File: config.mk
export PLATFORM = ihp-sg13g2
export DESIGN_NAME = sbox_ti_sched
export DESIGN_NICKNAME = d
export VERILOG_FILES = /design/src/rtl/sbox_ti_sched_pkg.sv /design/src/rtl/sbox_ti_tagpipe.sv /design/src/rtl/sbox_ti_sched.sv
export SDC_FILE = /design/constraint.sdc
export NUM_CORES = 1
export LEC_CHECK = 0
export BUFFER_PORTS_ARGS = -buffer_cell sg13g2_buf_2
export CAP_MARGIN = 15
export CORE_AREA = 20 20 83 86
export DETAILED_ROUTE_END_ITERATION = 16
export DIE_AREA = 0 0 103 106
export MAX_ROUTING_LAYER = Metal4
export PLACE_DENSITY = 0.62
export SYNTH_ARGS = -nofsm -noshare
export SYNTH_HDL_FRONTEND = slang
export SYNTH_SLANG_ARGS = --single-unit
File: constraint.sdc
create_clock -name clk -period 1.1 [get_ports clk]
set_input_delay 0.055 -clock clk [delete_from_list [all_inputs] [get_ports clk]]
set_output_delay 0.055 -clock clk [all_outputs]
set_load 0.1 [all_outputs]
File: src/rtl/sbox_ti_sched_pkg.sv
// sbox_ti_sched_pkg
// Shared definitions for the 2-share S-box scheduler. The AES core controller
// and the S-box datapath reuse these definitions so that every block agrees on
// the state-byte count and the index width.
//   SBOX_NBYTES    : state bytes per SubBytes pass
//   SBOX_IDX_W     : width of a state-byte index
//   sched_state_t  : scheduler FSM states
// Optional build macro: SBOX_TI_SCHED_REFRESH_EN adds the REFRESH state.
package sbox_ti_sched_pkg;

  localparam int SBOX_NBYTES = 16;
  localparam int SBOX_IDX_W  = $clog2(SBOX_NBYTES);

  typedef enum logic [2:0] {
    ST_IDLE,
`ifdef SBOX_TI_SCHED_REFRESH_EN
    ST_REFRESH,
`endif
    ST_RUN,
    ST_DRAIN,
    ST_DONE
  } sched_state_t;

endpackage

File: src/rtl/sbox_ti_tagpipe.sv
// sbox_ti_tagpipe
// LAT-deep valid-tag shift register that runs in lock-step with the S-box
// pipeline. A tag enters with each issued byte and reaches the last stage
// exactly when that byte's output shares are ready for write-back.
// Ports:
//   clk  in  : clock, rising edge
//   rst  in  : synchronous active-high reset, clears every tag
//   en   in  : shift enable (the pipeline advance strobe)
//   din  in  : tag for the byte entering the pipeline
//   dout out : tag of the byte leaving the last stage
module sbox_ti_tagpipe #(
  parameter int LAT = 3
) (
  input  logic clk,
  input  logic rst,
  input  logic en,
  input  logic din,
  output logic dout
);

  logic [LAT-1:0] tag;

  // Shift-and-insert form stays legal for LAT=1, where a concatenation slice
  // would need a negative bound.
  always_ff @(posedge clk) begin
    if (rst) begin
      tag <= '0;
    end else if (en) begin
      tag <= (tag << 1) | LAT'(din);
    end
  end

  assign dout = tag[LAT-1];

endmodule

File: src/rtl/sbox_ti_sched.sv
// sbox_ti_sched
// Issue/retire scheduler for a pipelined 2-share threshold-implementation
// S-box. The pipeline only advances when a fresh-mask word is available, so
// every stage, counter and valid tag stalls together while rnd_vld is low.
// Ports:
//   clk      in  : clock, rising edge
//   rst      in  : synchronous active-high reset (outputs forced to 0 while high)
//   start    in  : request one SubBytes pass (honoured only when idle)
//   rnd_vld  in  : fresh-mask word available this cycle
//   ref_we   out : re-mask write strobe for byte iss_idx (REFRESH build only)
//   rnd_ack  out : fresh-mask word consumed this cycle
//   sb_en    out : advance the whole S-box pipeline by one stage
//   iss_vld  out : byte iss_idx enters the pipeline this cycle
//   iss_idx  out : state-byte select for the S-box input mux
//   wb_en    out : write S-box output shares back to the state register
//   wb_idx   out : write-back byte index
//   busy     out : a pass is in progress
//   done     out : one-cycle pulse after the last write-back
// Optional build macro: SBOX_TI_SCHED_REFRESH_EN inserts a REFRESH state
// between IDLE and RUN that re-masks every byte before the pass starts.
module sbox_ti_sched
  import sbox_ti_sched_pkg::*;
#(
  parameter int  LAT    = 3,
  parameter int  NBYTES = SBOX_NBYTES,
  localparam int IW     = (NBYTES > 1) ? $clog2(NBYTES) : 1
) (
  input  logic          clk,
  input  logic          rst,
  input  logic          start,
  input  logic          rnd_vld,
`ifdef SBOX_TI_SCHED_REFRESH_EN
  output logic          ref_we,
`endif
  output logic          rnd_ack,
  output logic          sb_en,
  output logic          iss_vld,
  output logic [IW-1:0] iss_idx,
  output logic          wb_en,
  output logic [IW-1:0] wb_idx,
  output logic          busy,
  output logic          done
);

  localparam logic [IW-1:0] LAST = IW'(NBYTES - 1);

  sched_state_t  state, state_nxt;
  logic [IW-1:0] iss_cnt, wb_cnt;
  logic          adv, ack, issue, retire, tag_last;
`ifdef SBOX_TI_SCHED_REFRESH_EN
  logic          refw;
`endif

  // Next-state and strobe decode. The pipeline advance (adv) is only possible
  // in RUN and DRAIN; REFRESH consumes randomness without moving the S-box.
  always_comb begin
    state_nxt = state;
    adv       = 1'b0;
    ack       = 1'b0;
    issue     = 1'b0;
`ifdef SBOX_TI_SCHED_REFRESH_EN
    refw      = 1'b0;
`endif
    case (state)
      ST_IDLE: begin
        if (start) begin
`ifdef SBOX_TI_SCHED_REFRESH_EN
          state_nxt = ST_REFRESH;
`else
          state_nxt = ST_RUN;
`endif
        end
      end
`ifdef SBOX_TI_SCHED_REFRESH_EN
      ST_REFRESH: begin
        refw = rnd_vld;
        ack  = rnd_vld;
        if (rnd_vld && iss_cnt == LAST) state_nxt = ST_RUN;
      end
`endif
      ST_RUN: begin
        adv   = rnd_vld;
        ack   = rnd_vld;
        issue = rnd_vld;
        if (rnd_vld && iss_cnt == LAST) state_nxt = ST_DRAIN;
      end
      ST_DRAIN: begin
        adv = rnd_vld;
        ack = rnd_vld;
        if (rnd_vld && tag_last && wb_cnt == LAST) state_nxt = ST_DONE;
      end
      ST_DONE: begin
        state_nxt = ST_IDLE;
      end
      default: begin
        state_nxt = ST_IDLE;
      end
    endcase
  end

  assign retire = adv & tag_last;

  // State register and byte counters. Counters are parked at 0 in IDLE and
  // DONE so every pass begins from byte 0. The RUN-issue and retire counters
  // stop on the last byte rather than wrapping, so the indices seen during
  // DRAIN/DONE still name the final byte. The REFRESH walk wraps to 0 so RUN
  // starts issuing at byte 0.
  always_ff @(posedge clk) begin
    if (rst) begin
      state   <= ST_IDLE;
      iss_cnt <= '0;
      wb_cnt  <= '0;
    end else begin
      state <= state_nxt;
      if (state == ST_IDLE || state == ST_DONE) begin
        iss_cnt <= '0;
        wb_cnt  <= '0;
      end else begin
        if (issue && iss_cnt != LAST) iss_cnt <= iss_cnt + IW'(1);
`ifdef SBOX_TI_SCHED_REFRESH_EN
        if (refw) iss_cnt <= (iss_cnt == LAST) ? '0 : iss_cnt + IW'(1);
`endif
        if (retire && wb_cnt != LAST) wb_cnt <= wb_cnt + IW'(1);
      end
    end
  end

  sbox_ti_tagpipe #(
    .LAT (LAT)
  ) u_tagpipe (
    .clk  (clk),
    .rst  (rst),
    .en   (adv),
    .din  (issue),
    .dout (tag_last)
  );

  // Outputs are gated by rst so the datapath sees no strobes during the
  // reset cycle itself, even when reset lands in the middle of a pass.
  assign rnd_ack = ack & ~rst;
  assign sb_en   = adv & ~rst;
  assign iss_vld = issue & ~rst;
  assign iss_idx = rst ? '0 : iss_cnt;
  assign wb_en   = retire & ~rst;
  assign wb_idx  = rst ? '0 : wb_cnt;
  assign busy    = (state != ST_IDLE) & ~rst;
  assign done    = (state == ST_DONE) & ~rst;
`ifdef SBOX_TI_SCHED_REFRESH_EN
  assign ref_we  = refw & ~rst;
`endif

endmodule

# After elaboration in Yosys (flattened, before gate mapping)
# Index checks and enable logic that the tools add are counted.
# totals
register_bits	14
out_inout_bits	14
word_cells	43
# op_classes
add_sub_neg	2
eq_ne	10
mux	8
bitwise	8
n_reduce_logical	11
# ops
operator	n
3-bit two-way mux	3
3-bit case mux with 3 select lines	1
4-bit by 1-bit adder with 4-bit output, second input constant	2
4-bit equality test, second input constant	2
4-bit two-way mux	2
4-bit inequality test, second input constant	2
1-bit AND	6
3-bit by 2-bit equality test with 1-bit output, second input constant	2
2-bit inequality test, second input constant	3
1-bit logical AND	5
2-bit OR reduction	2
3-bit by 1-bit equality test with 1-bit output, second input constant	1
3-bit logical NOT	1
3-bit by 1-bit OR with 3-bit output	1
3-bit AND reduction	1
3-bit nonzero test	1
1-bit two-way mux	2
1-bit logical OR	1
1-bit NOT	1

# Longest topological paths before layout
# Gate-level depths: netlist of the first run.
# logic_depth
depth_word	5
mapped_depth	5
depth_no_buf	3

# By module
# From an unflattened synthesis of the first run, not the netlist that was laid out.
# hier_totals
cells_unflattened	92
area_unflattened_um2	1362.6
# by_module_without_submodules
module	instances	cells_each	area_each_um2	seq_area_each_um2
sbox_ti_sched	1	79	1132.2	489.9
sbox_ti_tagpipe	1	13	230.4	147.0

# Worst setup path before layout of the first run
# No wires, ideal clock.
# synth_path
path_kind	register -> output
startpoint	register state[0]
endpoint	output sb_en
arrival_ns	1.651
required_time_ns	1.045
setup_slack_ns	-0.606
path_stages_with_launch	6
path_buffers	2
path_cell_list	dfrbpq_1 > xor2_1 > nand2b_1 > buf_4 > nor2_1 > buf_1
# synth_between
elab_chain_len	4
# synth_lines
element	line	rtl
start, declared	sbox_ti_sched.sv:47	sched_state_t state, state_nxt;
start signal, assigned	sbox_ti_sched.sv:114	state <= state_nxt;
3-bit by 2-bit equality test with 1-bit output / 3-bit by 1-bit equality test with 1-bit output (equally long branches)	--	
2-bit OR reduction (no line) *	--	
1-bit two-way mux *	--	
1-bit AND *	--	
end, declared	sbox_ti_sched.sv:36	output logic sb_en,
# Every way passes the cells marked *; elsewhere a longest branch is shown, timed or not.

# Worst setup path in the final report of the first run
# layout_path
startpoint	register state[0]
endpoint	output sb_en
# layout_between
elab_chain_len	4
# layout_lines
element	line	rtl
3-bit by 2-bit equality test with 1-bit output / 3-bit by 1-bit equality test with 1-bit output (equally long branches)	sbox_ti_sched.sv:64	case (state)
2-bit OR reduction (no line) *	--	
1-bit two-way mux *	sbox_ti_sched.sv:64	
1-bit AND *	sbox_ti_sched.sv:141	assign sb_en = adv & ~rst;
# Marks and branches as above.

==> run metrics, run 1 <==
status finished clean; Rows 16; RSZ-0062 raised after global routing no; Die Height about 110 µm; flop2flop setup slack approximately 0.19 ns; Setup Viol. Count Final 0; vias per cell 5.52; first-pass GRT wire length slightly above 4 mm; Iteration-0 DRC Markers 36; Final TNS setup 0 ns; number of CTS-inserted buffers 3; hold wc startpoint start; syn avg cell area between 15 and 20 µm²; Port Buf Inserts 17; die area ~11,000 µm²; CTS tree built; slowest CP cell dfrbpq_2; Hold Vio Cnt, Final 0; Rel. slew slack between 90% and 100%; GRT overflow 0; critical-path maximum fanout 8; Mapped Area between 1000 and 1500 µm²; Area growth, synth to finish 28.3%; Startpoint Class register; P_leak about 130 nW; largest net degree at the start of global routing 9; Clock Skews approximately 0.0024 ns; worst path arrival time 0.96 ns; Vias 685; routed wire length around 2.6 mm; Power Total 0.000898 W; Worst-path clk slew about 0.080 ns; max-cap violation count 0; top cells by area, synth dfrbpq_1 (46%), a21oi_1 (5.9%), nor2b_1 (5.9%); WS Path Type register to output port; overall routing resource usage about 5.0%; Slew Limit Fails 0; DR WL/cell 21.2 µm; kind of end point of the critical path output port; worst hold path depth 3; GP Congestion about 0.6; initial antenna violation count 0; DR DRC count 0; Fillers approximately 240; pins over their fanout limit 0; max frequency a little under 1 GHz; fin crit share between 90 and 100%; DIE WIDTH between 100 and 150 µm; synthesized instance count 90; I/O pins 18; worst flop-to-flop path startpoint state[0]$_SDFFE_PP0P_; Reg2Reg Capture Point iss_cnt[2]$_SDFFE_PP0P_; n_taps 0; slowest cell delay on critical path 0.25 ns; drt first pass iters 4; Min-Delay Path Class input port to register; worst hold slack roughly 0.11 ns; Initial Util about 37%; Synth area leader dfrbpq_1; # H-tree levels 1; later-pin clock latency in the skew report 0.18 ns; # hold bufs at CTS 0; Seq. cell area ~640 µm²; area share of the largest cell type after synthesis a little under half; Distinct cells, synth 24; CTS sink cnt 13; Core Region 3770 µm²; Final #Nets roughly 130; worst vdd ir ~3.0 mV; Crit path required time 1.04 ns; HPWL Detailed slightly above 2 mm; antenna cells 0; Pwr Density about 500 nW/µm²; cells on worst reg2reg path 4; warnings from Yosys 1; min Tclk post-route 1.02 ns; worst path cell trace xor2_1 -> nand2b_1 -> nor2_2 -> buf_8 -> buf_16; Least-Margin Pin Slew approximately 0.22 ns; share of cells above drive strength 1 roughly 26%; ANT nets after route 0; vias in the first global route around 680; Worst Hold End state[0]$_SDFFE_PP0P_; clock buffer depth 2; post-synthesis sequential area ratio between 40% and 50%; number of synthesized register bits 13; multi-input gate area in the final layout 684 µm²; CTS Root Cell buf_2
-- synthesized netlist by cell type --
| master | count |
|---|---|
| nand4_1 | 2 |
| mux2_1 | 2 |
| a21oi_1 | 9 |
| and2_1 | 4 |
| nor3_1 | 2 |
| buf_4 | 1 |
| nand2_1 | 3 |
| nand2b_1 | 1 |
| nand3_1 | 4 |
| nor2b_1 | 9 |
| dfrbpq_1 | 13 |
| buf_1 | 2 |
| a221oi_1 | 1 |
| buf_2 | 1 |
| nand3b_1 | 1 |
| inv_1 | 7 |
| nor2_1 | 10 |
| nor2b_2 | 1 |
| o21ai_1 | 4 |
| nor3_2 | 5 |
| tiehi | 1 |
| and4_1 | 3 |
| xor2_1 | 1 |
| and3_1 | 3 |
-- placed cells by master (no fill, tap or decap) --
| cell type | count |
|---|---|
| nor3_1 | 1 |
| dfrbpq_1 | 11 |
| nand2b_1 | 1 |
| and4_1 | 3 |
| nor3_2 | 6 |
| nand3b_1 | 1 |
| buf_1 | 4 |
| a221oi_1 | 1 |
| and3_1 | 3 |
| nor2_2 | 2 |
| inv_1 | 8 |
| buf_8 | 2 |
| a21oi_1 | 9 |
| nand4_1 | 2 |
| mux2_1 | 2 |
| dfrbpq_2 | 2 |
| o21ai_1 | 4 |
| nor2b_2 | 1 |
| xor2_1 | 1 |
| buf_2 | 17 |
| nand3_1 | 4 |
| tiehi | 13 |
| nand2_1 | 3 |
| and2_1 | 4 |
| buf_16 | 2 |
| nor2b_1 | 9 |
| nor2_1 | 8 |
-- worst max path at each step --
| stage | startpoint | endpoint | slack, ns | depth (start not counted) |
|---|---|---|---|---|
| 5_1_grt | state[0]$_SDFFE_PP0P_ | wb_en | 0.005 | 4 |
| 2_1_floorplan | state[0]$_SDFFE_PP0P_ | sb_en | -0.16 | 5 |
| 3_3_place_gp | state[0]$_SDFFE_PP0P_ | iss_cnt[2]$_SDFFE_PP0P_ | 0.18 | 4 |
| 3_5_place_dp | state[0]$_SDFFE_PP0P_ | iss_cnt[2]$_SDFFE_PP0P_ | 0.16 | 4 |
| 6_report | state[0]$_SDFFE_PP0P_ | sb_en | 0.08 | 5 |
| 4_1_cts | state[1]$_SDFFE_PP0P_ | wb_en | 0.02 | 4 |
-- layer usage --
layer	GRT usage [%]	vias up	routed length (µm)
Metal1	-	369	-
Metal2	9.47	303	1440
Metal3	5.37	13	1100
Metal4	0	0	94
Metal5	-	-	0
-- critical path: cells and delay by family (launching register included) --
kind / cells / cell delay (ns)
AND/OR/NAND/NOR: 2 / 0.22
buffers and inverters: 2 / 0.17
XOR/XNOR: 1 / 0.13
flip-flops: 1 / 0.25
-- cells by family (layout without fill, tap and decap cells) --
kind of cell,count (synthesis),after routing,synth area share (%)
AND/OR/NAND/NOR,48,48,35.0
AO/OA/AOI/OAI,14,14,9.53
flip-flops,13,13,45.8
buffers and inverters,11,33,5.48
multiplexers,2,2,2.61
other,1,13,0.522
XOR/XNOR,1,1,1.04
-- through the flow --
stage | setup slack [ns] | cell area [µm²] | utilization [%] | std cells
6_report | 0.0810 | 1780 | 47.3 | 124
5_1_grt | 0.00500 | 1780 | 47.3 | 124
4_1_cts | 0.0192 | 1770 | 47.0 | 124
3_5_place_dp | 0.159 | 1710 | 45.3 | 119
3_3_place_gp | 0.182 | 1710 | 45.3 | 119
2_1_floorplan | -0.156 | 1490 | - | 102
-- layout make-up --
| cell class | instances | share of cell area [%] |
|---|---|---|
| Timing Repair Buffer | 22 | 16.5 |
| Tie cell | 13 | 5.29 |
| Clock buffer | 3 | 1.53 |
| Inverter | 7 | 2.14 |
| Clock inverter | 1 | 0.305 |
| Multi-Input combinational cell | 65 | 38.4 |
| Sequential cell | 13 | 35.9 |
-- timing repair --
item                                    CTS  global route
pin swaps                                 1             0
gates resized for setup                   2             2
setup buffers                             1             0
endpoints found under the setup margin    3             4
-- power breakdown --
group,total (W),switching [W],internal (W)
logic,0.0000857,0.0000546,0.0000310
clock network,0.000165,0.000107,0.0000579
registers,0.000647,0.00000560,0.000641
-- flip-flops by register name, summed over array words and instances, names as in the netlist --
name           flops
u_tagpipe.tag      3
iss_cnt            4
wb_cnt             4
state              2
(Power assumes the default switching activity.)
==> run 2: changes to the inputs <==
--- a/config.mk
+++ b/config.mk
@@ -11,7 +11,8 @@
 export DETAILED_ROUTE_END_ITERATION = 16
 export DIE_AREA = 0 0 103 106
 export MAX_ROUTING_LAYER = Metal4
-export PLACE_DENSITY = 0.62
+export PLACE_DENSITY = 0.63
 export SYNTH_ARGS = -nofsm -noshare
 export SYNTH_HDL_FRONTEND = slang
+export SYNTH_HIERARCHICAL = 1
 export SYNTH_SLANG_ARGS = --single-unit
==> constraint.sdc (replaced) <==
create_clock -name clk -period 0.8 [get_ports clk]
set_input_delay 0.04 -clock clk [delete_from_list [all_inputs] [get_ports clk]]
set_output_delay 0.04 -clock clk [all_outputs]
set_load 0.1 [all_outputs]
==> run 2 against run 1 <==
Net effect:
- the flow now finishes with violations (setup timing)
- global-route usage grew 0.57 points
- critical path depth decreased by 1
- clock-buffer cell count stayed put
- synthesized cell count up 2.2%
- combinational power increased by 100%
- routed wire length rose by 14%
- largest power group unchanged
- non-clock buffer count increased by 18
==> run metrics, run 2 <==
DR DRC count 0 (unchanged); most frequent cells after synthesis dfrbpq_1 (13), a21oi_1 (9), inv_1 (9), nor3_1 (9), nor2_1 (8) (was dfrbpq_1 (13), nor2_1 (10), a21oi_1 (9), nor2b_1 (9), inv_1 (7)); fin crit share 122%; syn avg cell area 14.8 µm² (was 15.4 µm²); post-synthesis sequential area ratio 46.7% (was 45.8%); share of cells above drive strength 1 39.9% (was 25.8%); Setup Viol. Count Final 18 (was 0); worst path cell trace buf_1 -> xor2_1 -> and4_1 -> mux2_1 (was xor2_1 -> nand2b_1 -> nor2_2 -> buf_8 -> buf_16); clock buffer depth 2 (unchanged); count leader, synth dfrbpq_1 (unchanged); Startpoint Class register (unchanged); GP Congestion 0.630 (was 0.601); Vias 756 (was 685); Mapped Area 1360 µm² (was 1390 µm²); P_leak 112 nW (was 132 nW); CTS tree built (unchanged); Clock Skews 0.00912 ns (was 0.00245 ns); Seq. cell area 640 µm² (unchanged); Core Region 3770 µm² (unchanged); Fillers 201 (was 241); worst hold path depth 3 (unchanged); Least-Margin Pin Slew 0.193 ns (was 0.218 ns); vias per cell 5.29 (was 5.52); area share of the largest cell type after synthesis 46.7% (was 45.8%); number of synthesized register bits 13 (unchanged); CTS Root Cell buf_2 (unchanged); kind of cell adding the most delay to the critical path flip-flops (unchanged); max frequency between 1 and 1.5 GHz; Die Height 106 µm (unchanged); routed wire length 3.00 mm (was 2.63 mm); kind of end point of the critical path register (was output port); number of CTS-inserted buffers 3 (unchanged); max-cap violation count 0 (unchanged); worst path arrival time 1.05 ns (was 0.96 ns); Worst-path clk slew 0.08 ns (about the same); Initial Util 36.1% (was 36.8%); Rows 16 (unchanged); initial antenna violation count 0 (unchanged); HPWL Detailed 2.29 mm (was 2.06 mm); WS Path Type register to register (was register to output port); top cells by area, synth dfrbpq_1 (47%), a21oi_1 (6.0%), nor3_1 (6.0%) (was dfrbpq_1 (46%), a21oi_1 (5.9%), nor2b_1 (5.9%)); min Tclk post-route just under 1 ns; Synth area leader dfrbpq_1 (unchanged); Area growth, synth to finish 71.6% (was 28.3%); vias in the first global route 812 (was 676); Top FF cell, synth dfrbpq_1 (unchanged); Hold Vio Cnt, Final 0 (unchanged); # H-tree levels 1 (unchanged); Final #Nets 148 (was 129); synthesized instance count 92 (was 90); final worst setup slack -0.178 ns (was 0.0810 ns); DR WL/cell 20.9 µm (was 21.2 µm); flop2flop setup slack -0.18 ns (was 0.19 ns); critical-path maximum fanout 4 (was 8); multi-input gate area in the final layout 726 µm² (was 684 µm²); failing checks setup timing; CTS sink cnt 13 (unchanged); later-pin clock latency in the skew report 0.18 ns (about the same); Crit path required time 0.87 ns (was 1.04 ns); Worst path depth 4 (was 5); I/O pins 18 (unchanged); Post-DP Area 2010 µm² (was 1710 µm²); drt first pass iters 4 (unchanged); most frequent cells in the layout tiehi (13), buf_1 (12), buf_2 (11), dfrbpq_1 (11), buf_8 (10) (was buf_2 (17), tiehi (13), dfrbpq_1 (11)); antenna cells 0 (unchanged); warnings from Yosys 4 (was 1); n_taps 0 (unchanged); most common cell after layout, fill and taps aside tiehi (was buf_2); final core occ 62.0% (was 47.3%); slowest CP cell dfrbpq_2 (unchanged); slowest cell delay on critical path 0.22 ns (was 0.25 ns); Power Total 0.00126 W (was 0.000898 W); Slew Limit Fails 0 (unchanged); pins over their fanout limit 0 (unchanged); Iteration-0 DRC Markers 19 (was 36); Distinct cells, synth 25 (was 24); finished layout cell area 2340 µm² (was 1780 µm²); status finished with violations (was finished clean); Port Buf Inserts 17 (unchanged); dpl cells 131 (was 119); ANT nets after route 0 (unchanged); Bufs and invs on worst path 1 (was 2); Pwr Density 540 nW/µm² (was 503 nW/µm²); Rel. slew slack 92.3% (was 91.3%); GRT overflow 0 (unchanged); worst vdd ir 3.08 mV (was 3.00 mV); cells on worst reg2reg path 4 (unchanged); largest net degree at the start of global routing 9 (unchanged); DIE WIDTH 103 µm (unchanged); Min-Delay Path Class input port to register (unchanged); die area 10,900 µm² (unchanged); Final Non-Filler Cells 143 (was 124); RSZ-0062 raised after global routing yes (was no); first-pass GRT wire length 4.81 mm (was 4.13 mm); overall routing resource usage 5.56% (was 4.99%); largest registers iss_cnt: 4 flops, wb_cnt: 4 flops, u_tagpipe/tag: 3 flops (was iss_cnt: 4 flops, wb_cnt: 4 flops, u_tagpipe.tag: 3 flops)
run 2: changes by cell type after synthesis, moves of 4 or more:
cell / change
nand2b_1: +4
nor2b_1: -7
nor3_2: -5
nor3_1: +7
run 2: metal layers:
| metal | track usage (%) | vias up | routed length (µm) |
|---|---|---|---|
| Metal3 | 5.89 | 4 | 1260 |
| Metal1 | - | 409 | - |
| Metal4 | 0 | 0 | 3 |
| Metal5 | - | - | 0 |
| Metal2 | 10.7 | 343 | 1730 |
run 2: worst paths after layout:
| path | startpoint | to |
|---|---|---|
| max | state[0]$_SDFFE_PP0P_ | wb_cnt[1]$_SDFFE_PP0P_ |
| min | start | state[0]$_SDFFE_PP0P_ |
| max reg2reg | state[0]$_SDFFE_PP0P_ | wb_cnt[1]$_SDFFE_PP0P_ |
| min reg2reg | u_tagpipe/tag[1]$_SDFFE_PP0P_ | u_tagpipe/tag[2]$_SDFFE_PP0P_ |
run 2: worst min-delay path, cell delays in order:
cell and delay [ns]:
buf_2 0.06, a21oi_1 0.08, a221oi_1 0.07
run 2: power breakdown:
| part | switching, W | internal [W] | total (W) |
|---|---|---|---|
| combinational | 0.0000934 | 0.0000772 | 0.000171 |
| clock | 0.000134 | 0.0000793 | 0.000213 |
| sequential | 0.00000338 | 0.000876 | 0.000880 |
| total | 0.000230 | 0.00103 | 0.00126 |
run 2: repair_timing:
action	4_1_cts	5_1_grt
setup buffers	6	4
cloned	0	0
endpoints found under the setup margin	24	26
hold buffers	0	0
pin swaps	10	16
gates resized for setup	26	15
run 2: area by class of cell:
cell class / instances / share of cell area, %
clock buffers: 3 / 1.16
clock inverters: 1 / 0.233
inverters: 9 / 2.48
multi-input cells: 64 / 31.0
flip-flops and latches: 13 / 27.4
tie cells: 13 / 4.03
repair buffers: 40 / 33.7
run 2: cells by family (layout without fill, tap and decap cells):
kind of cell	Yosys count	count (layout)	synth area share [%]
and+or+nand+nor	47	47	32.2
other	2	13	1.07
muxes	2	2	2.66
DFF	13	13	46.7
AOI/OAI and AO/OA	13	13	9.32
buffers and inverters	13	53	5.86
xor gates and xnor gates	2	2	2.13
run 2: metrics by stage:
| step | setup slack, ns | TNS [ns] | hold WS, ns |
|---|---|---|---|
| after CTS | -0.154 | -1.88 | 0.105 |
| after detailed placement | -0.0540 | -0.234 | 0.290 |
| final | -0.178 | -1.98 | 0.0964 |
| after floorplan | -0.216 | -2.08 | 0.0927 |
| after global routing | -0.220 | -3.05 | 0.0930 |
| after global placement | -0.0295 | -0.0430 | 0.288 |
==> run 3: changes to the inputs <==
--- a/config.mk
+++ b/config.mk
@@ -11,8 +11,7 @@
 export DETAILED_ROUTE_END_ITERATION = 16
 export DIE_AREA = 0 0 103 106
 export MAX_ROUTING_LAYER = Metal4
-export PLACE_DENSITY = 0.63
+export PLACE_DENSITY = 0.64
 export SYNTH_ARGS = -nofsm -noshare
 export SYNTH_HDL_FRONTEND = slang
-export SYNTH_HIERARCHICAL = 1
 export SYNTH_SLANG_ARGS = --single-unit
==> run 3 against run 2 <==
Net effect:
- the flow still finishes with violations (setup timing)
- sequential power grew 1%
- sequential share of layout area shrank 0.46 points
- die area is the same
- total power grew 2.8%
- worst hold slack lost 0.021 ns
- critical endpoint is now done
- core utilization grew 1.6 points
- sequential cell count is the same
- clock power is essentially flat
- first-iteration DRC count grew 100%
- register-to-register slack gained 0.04 ns
==> run metrics, run 3 (same netlist as run 1, synthesis figures left out) <==
status finished with violations (unchanged); failing checks setup timing (unchanged); worst hold path depth 3 (unchanged); later-pin clock latency in the skew report 0.18 ns (about the same); CTS sink cnt 13 (unchanged); ANT nets after route 0 (unchanged); Initial Util 36.8% (was 36.1%); Iteration-0 DRC Markers 38 (was 19); max-cap violation count 0 (unchanged); Least-Margin Pin Slew 0.166 ns (was 0.193 ns); vias per cell 5.17 (was 5.29); cells on worst reg2reg path 6 (was 4); worst vdd ir 6.81 mV (was 3.08 mV); Vias 786 (was 756); first-pass GRT wire length 5.03 mm (was 4.81 mm); kind of end point of the critical path output port (was register); CTS Root Cell buf_2 (unchanged); worst flop-to-flop path startpoint state[0]$_SDFFE_PP0P_ (unchanged); most frequent cells in the layout buf_1 (16), buf_8 (15), buf_2 (14) (was tiehi (13), buf_1 (12), buf_2 (11), dfrbpq_1 (11), buf_8 (10)); Rel. slew slack 93.4% (was 92.3%); largest registers iss_cnt: 4 flops, wb_cnt: 4 flops, u_tagpipe.tag: 3 flops (was iss_cnt: 4 flops, wb_cnt: 4 flops, u_tagpipe/tag: 3 flops); Slew Limit Fails 0 (unchanged); die area 10,900 µm² (unchanged); Startpoint Class register (unchanged); routed wire length 3.14 mm (was 3.00 mm); Port Buf Inserts 17 (unchanged); share of cells above drive strength 1 44.7% (was 39.9%); # H-tree levels 1 (unchanged); HPWL Detailed 2.22 mm (was 2.29 mm); P_leak 112 nW (about the same); min Tclk post-route 0.976 ns (was 0.978 ns); Worst-path clk slew 0.08 ns (about the same); overall routing resource usage 5.94% (was 5.56%); largest net degree at the start of global routing 9 (unchanged); final worst setup slack -0.176 ns (was -0.178 ns); flop2flop setup slack -0.14 ns (was -0.18 ns); fin crit share 122% (about the same); I/O pins 18 (unchanged); Metal2 Wirelength 1.83 mm (was 1.73 mm); Core Region 3770 µm² (unchanged); GRT overflow 0 (unchanged); final core occ 63.6% (was 62.0%); DIE WIDTH 103 µm (unchanged); Min-Delay Path Class input port to register (unchanged); Setup Viol. Count Final 19 (was 18); number of CTS-inserted buffers 3 (unchanged); antenna cells 0 (unchanged); worst path arrival time 0.94 ns (was 1.05 ns); Hold Vio Cnt, Final 0 (unchanged); WS Path Type register to output port (was register to register); Clock Skews 0.00672 ns (was 0.00912 ns); critical-path maximum fanout 3 (was 4); CTS tree built (unchanged); Reg2Reg Capture Point iss_cnt[2]$_SDFFE_PP0P_ (was wb_cnt[1]$_SDFFE_PP0P_); Area growth, synth to finish 72.6% (was 71.6%); hold wc startpoint start (unchanged); pins over their fanout limit 0 (unchanged); most common cell after layout, fill and taps aside buf_1 (was tiehi); finished layout cell area 2400 µm² (was 2340 µm²); n_taps 0 (unchanged); # hold bufs at CTS 0 (unchanged); Final #Nets 157 (was 148); Post-DP Area 1970 µm² (was 2010 µm²); initial antenna violation count 0 (unchanged); DR DRC count 0 (unchanged); drt first pass iters 4 (unchanged); Routed Metal3 length 1.23 mm (was 1.26 mm); Pwr Density 542 nW/µm² (was 540 nW/µm²); Crit path required time 0.76 ns (was 0.87 ns); RSZ-0062 raised after global routing yes (unchanged); Rows 16 (unchanged); clock buffer depth 2 (unchanged); vias in the first global route 824 (was 812); Worst Hold End state[0]$_SDFFE_PP0P_ (unchanged); max frequency 1.02 GHz (about the same); GP Congestion 0.605 (was 0.630); Die Height 106 µm (unchanged); DR WL/cell 20.6 µm (was 20.9 µm); Metal4 wire len 79 µm (was 3 µm)
## run 3: changes by cell type in the layout (fill, tap and decap cells not counted), moves of 4 or more
cell	change
buf_8	+5
buf_1	+4
nand2b_1	-4
nor2b_1	+4
nor2b_2	+4
nor3_1	-4
## run 3: layer usage
metal   vias up  part of all wire, %  GRT usage [%]
Metal5        -                    0              -
Metal4        0                  2.5              0
Metal3       18                   39           5.99
Metal2      337                   58           11.8
Metal1      431                    -              -
## run 3: power by group
part | switching, W | total, W | internal [W]
combinational | 0.0000993 | 0.000195 | 0.0000954
sequential | 0.00000524 | 0.000890 | 0.000884
clock | 0.000135 | 0.000215 | 0.0000793
total | 0.000240 | 0.00130 | 0.00106
## run 3: worst max path at each step
stage	startpoint	to	slack, ns	depth (start not counted)
6_report	state[0]$_SDFFE_PP0P_	done	-0.18	6
4_1_cts	state[0]$_SDFFE_PP0P_	wb_en	-0.20	5
2_1_floorplan	state[0]$_SDFFE_PP0P_	sb_en	-0.33	5
3_5_place_dp	state[0]$_SDFFE_PP0P_	iss_cnt[2]$_SDFFE_PP0P_	-0.05	4
3_3_place_gp	state[0]$_SDFFE_PP0P_	iss_cnt[2]$_SDFFE_PP0P_	-0.02	4
5_1_grt	state[0]$_SDFFE_PP0P_	done	-0.24	6
## run 3: cell type report
class,count,area (µm²)
Inverter,7,45.4
Clock inverter,1,5.44
Sequential cell,13,646
Fill cell,177,1380
Timing Repair Buffer,50,840
Clock buffer,3,27.2
Tie cell,13,94.3
Multi-Input combinational cell,65,740
## run 3: through the flow
step / TNS [ns] / hold slack, ns / power, W / setup slack [ns] / std cells
after floorplan: -0.542 / 0.186 / 0.000996 / -0.325 / 102
after detailed placement: -0.160 / 0.269 / 0.00105 / -0.0522 / 129
after global routing: -3.10 / 0.0801 / 0.00134 / -0.242 / 152
final: -2.09 / 0.0750 / 0.00130 / -0.176 / 152
after CTS: -1.92 / 0.0681 / 0.00128 / -0.205 / 148
after global placement: -0.0198 / 0.268 / 0.00105 / -0.0198 / 129
## run 3: timing repair
| action | in CTS | in global routing |
|---|---|---|
| pin swaps | 8 | 10 |
| setup buffers | 17 | 6 |
| gates resized for setup | 23 | 22 |
| setup endpoints to repair | 20 | 26 |
## run 3: worst max-delay path: stages, from the launching register on
cell	delay, ns
dfrbpq_2	0.21
buf_2	0.08
buf_8	0.07
buf_8	0.06
inv_2	0.04
nor3_2	0.16
buf_16	0.13
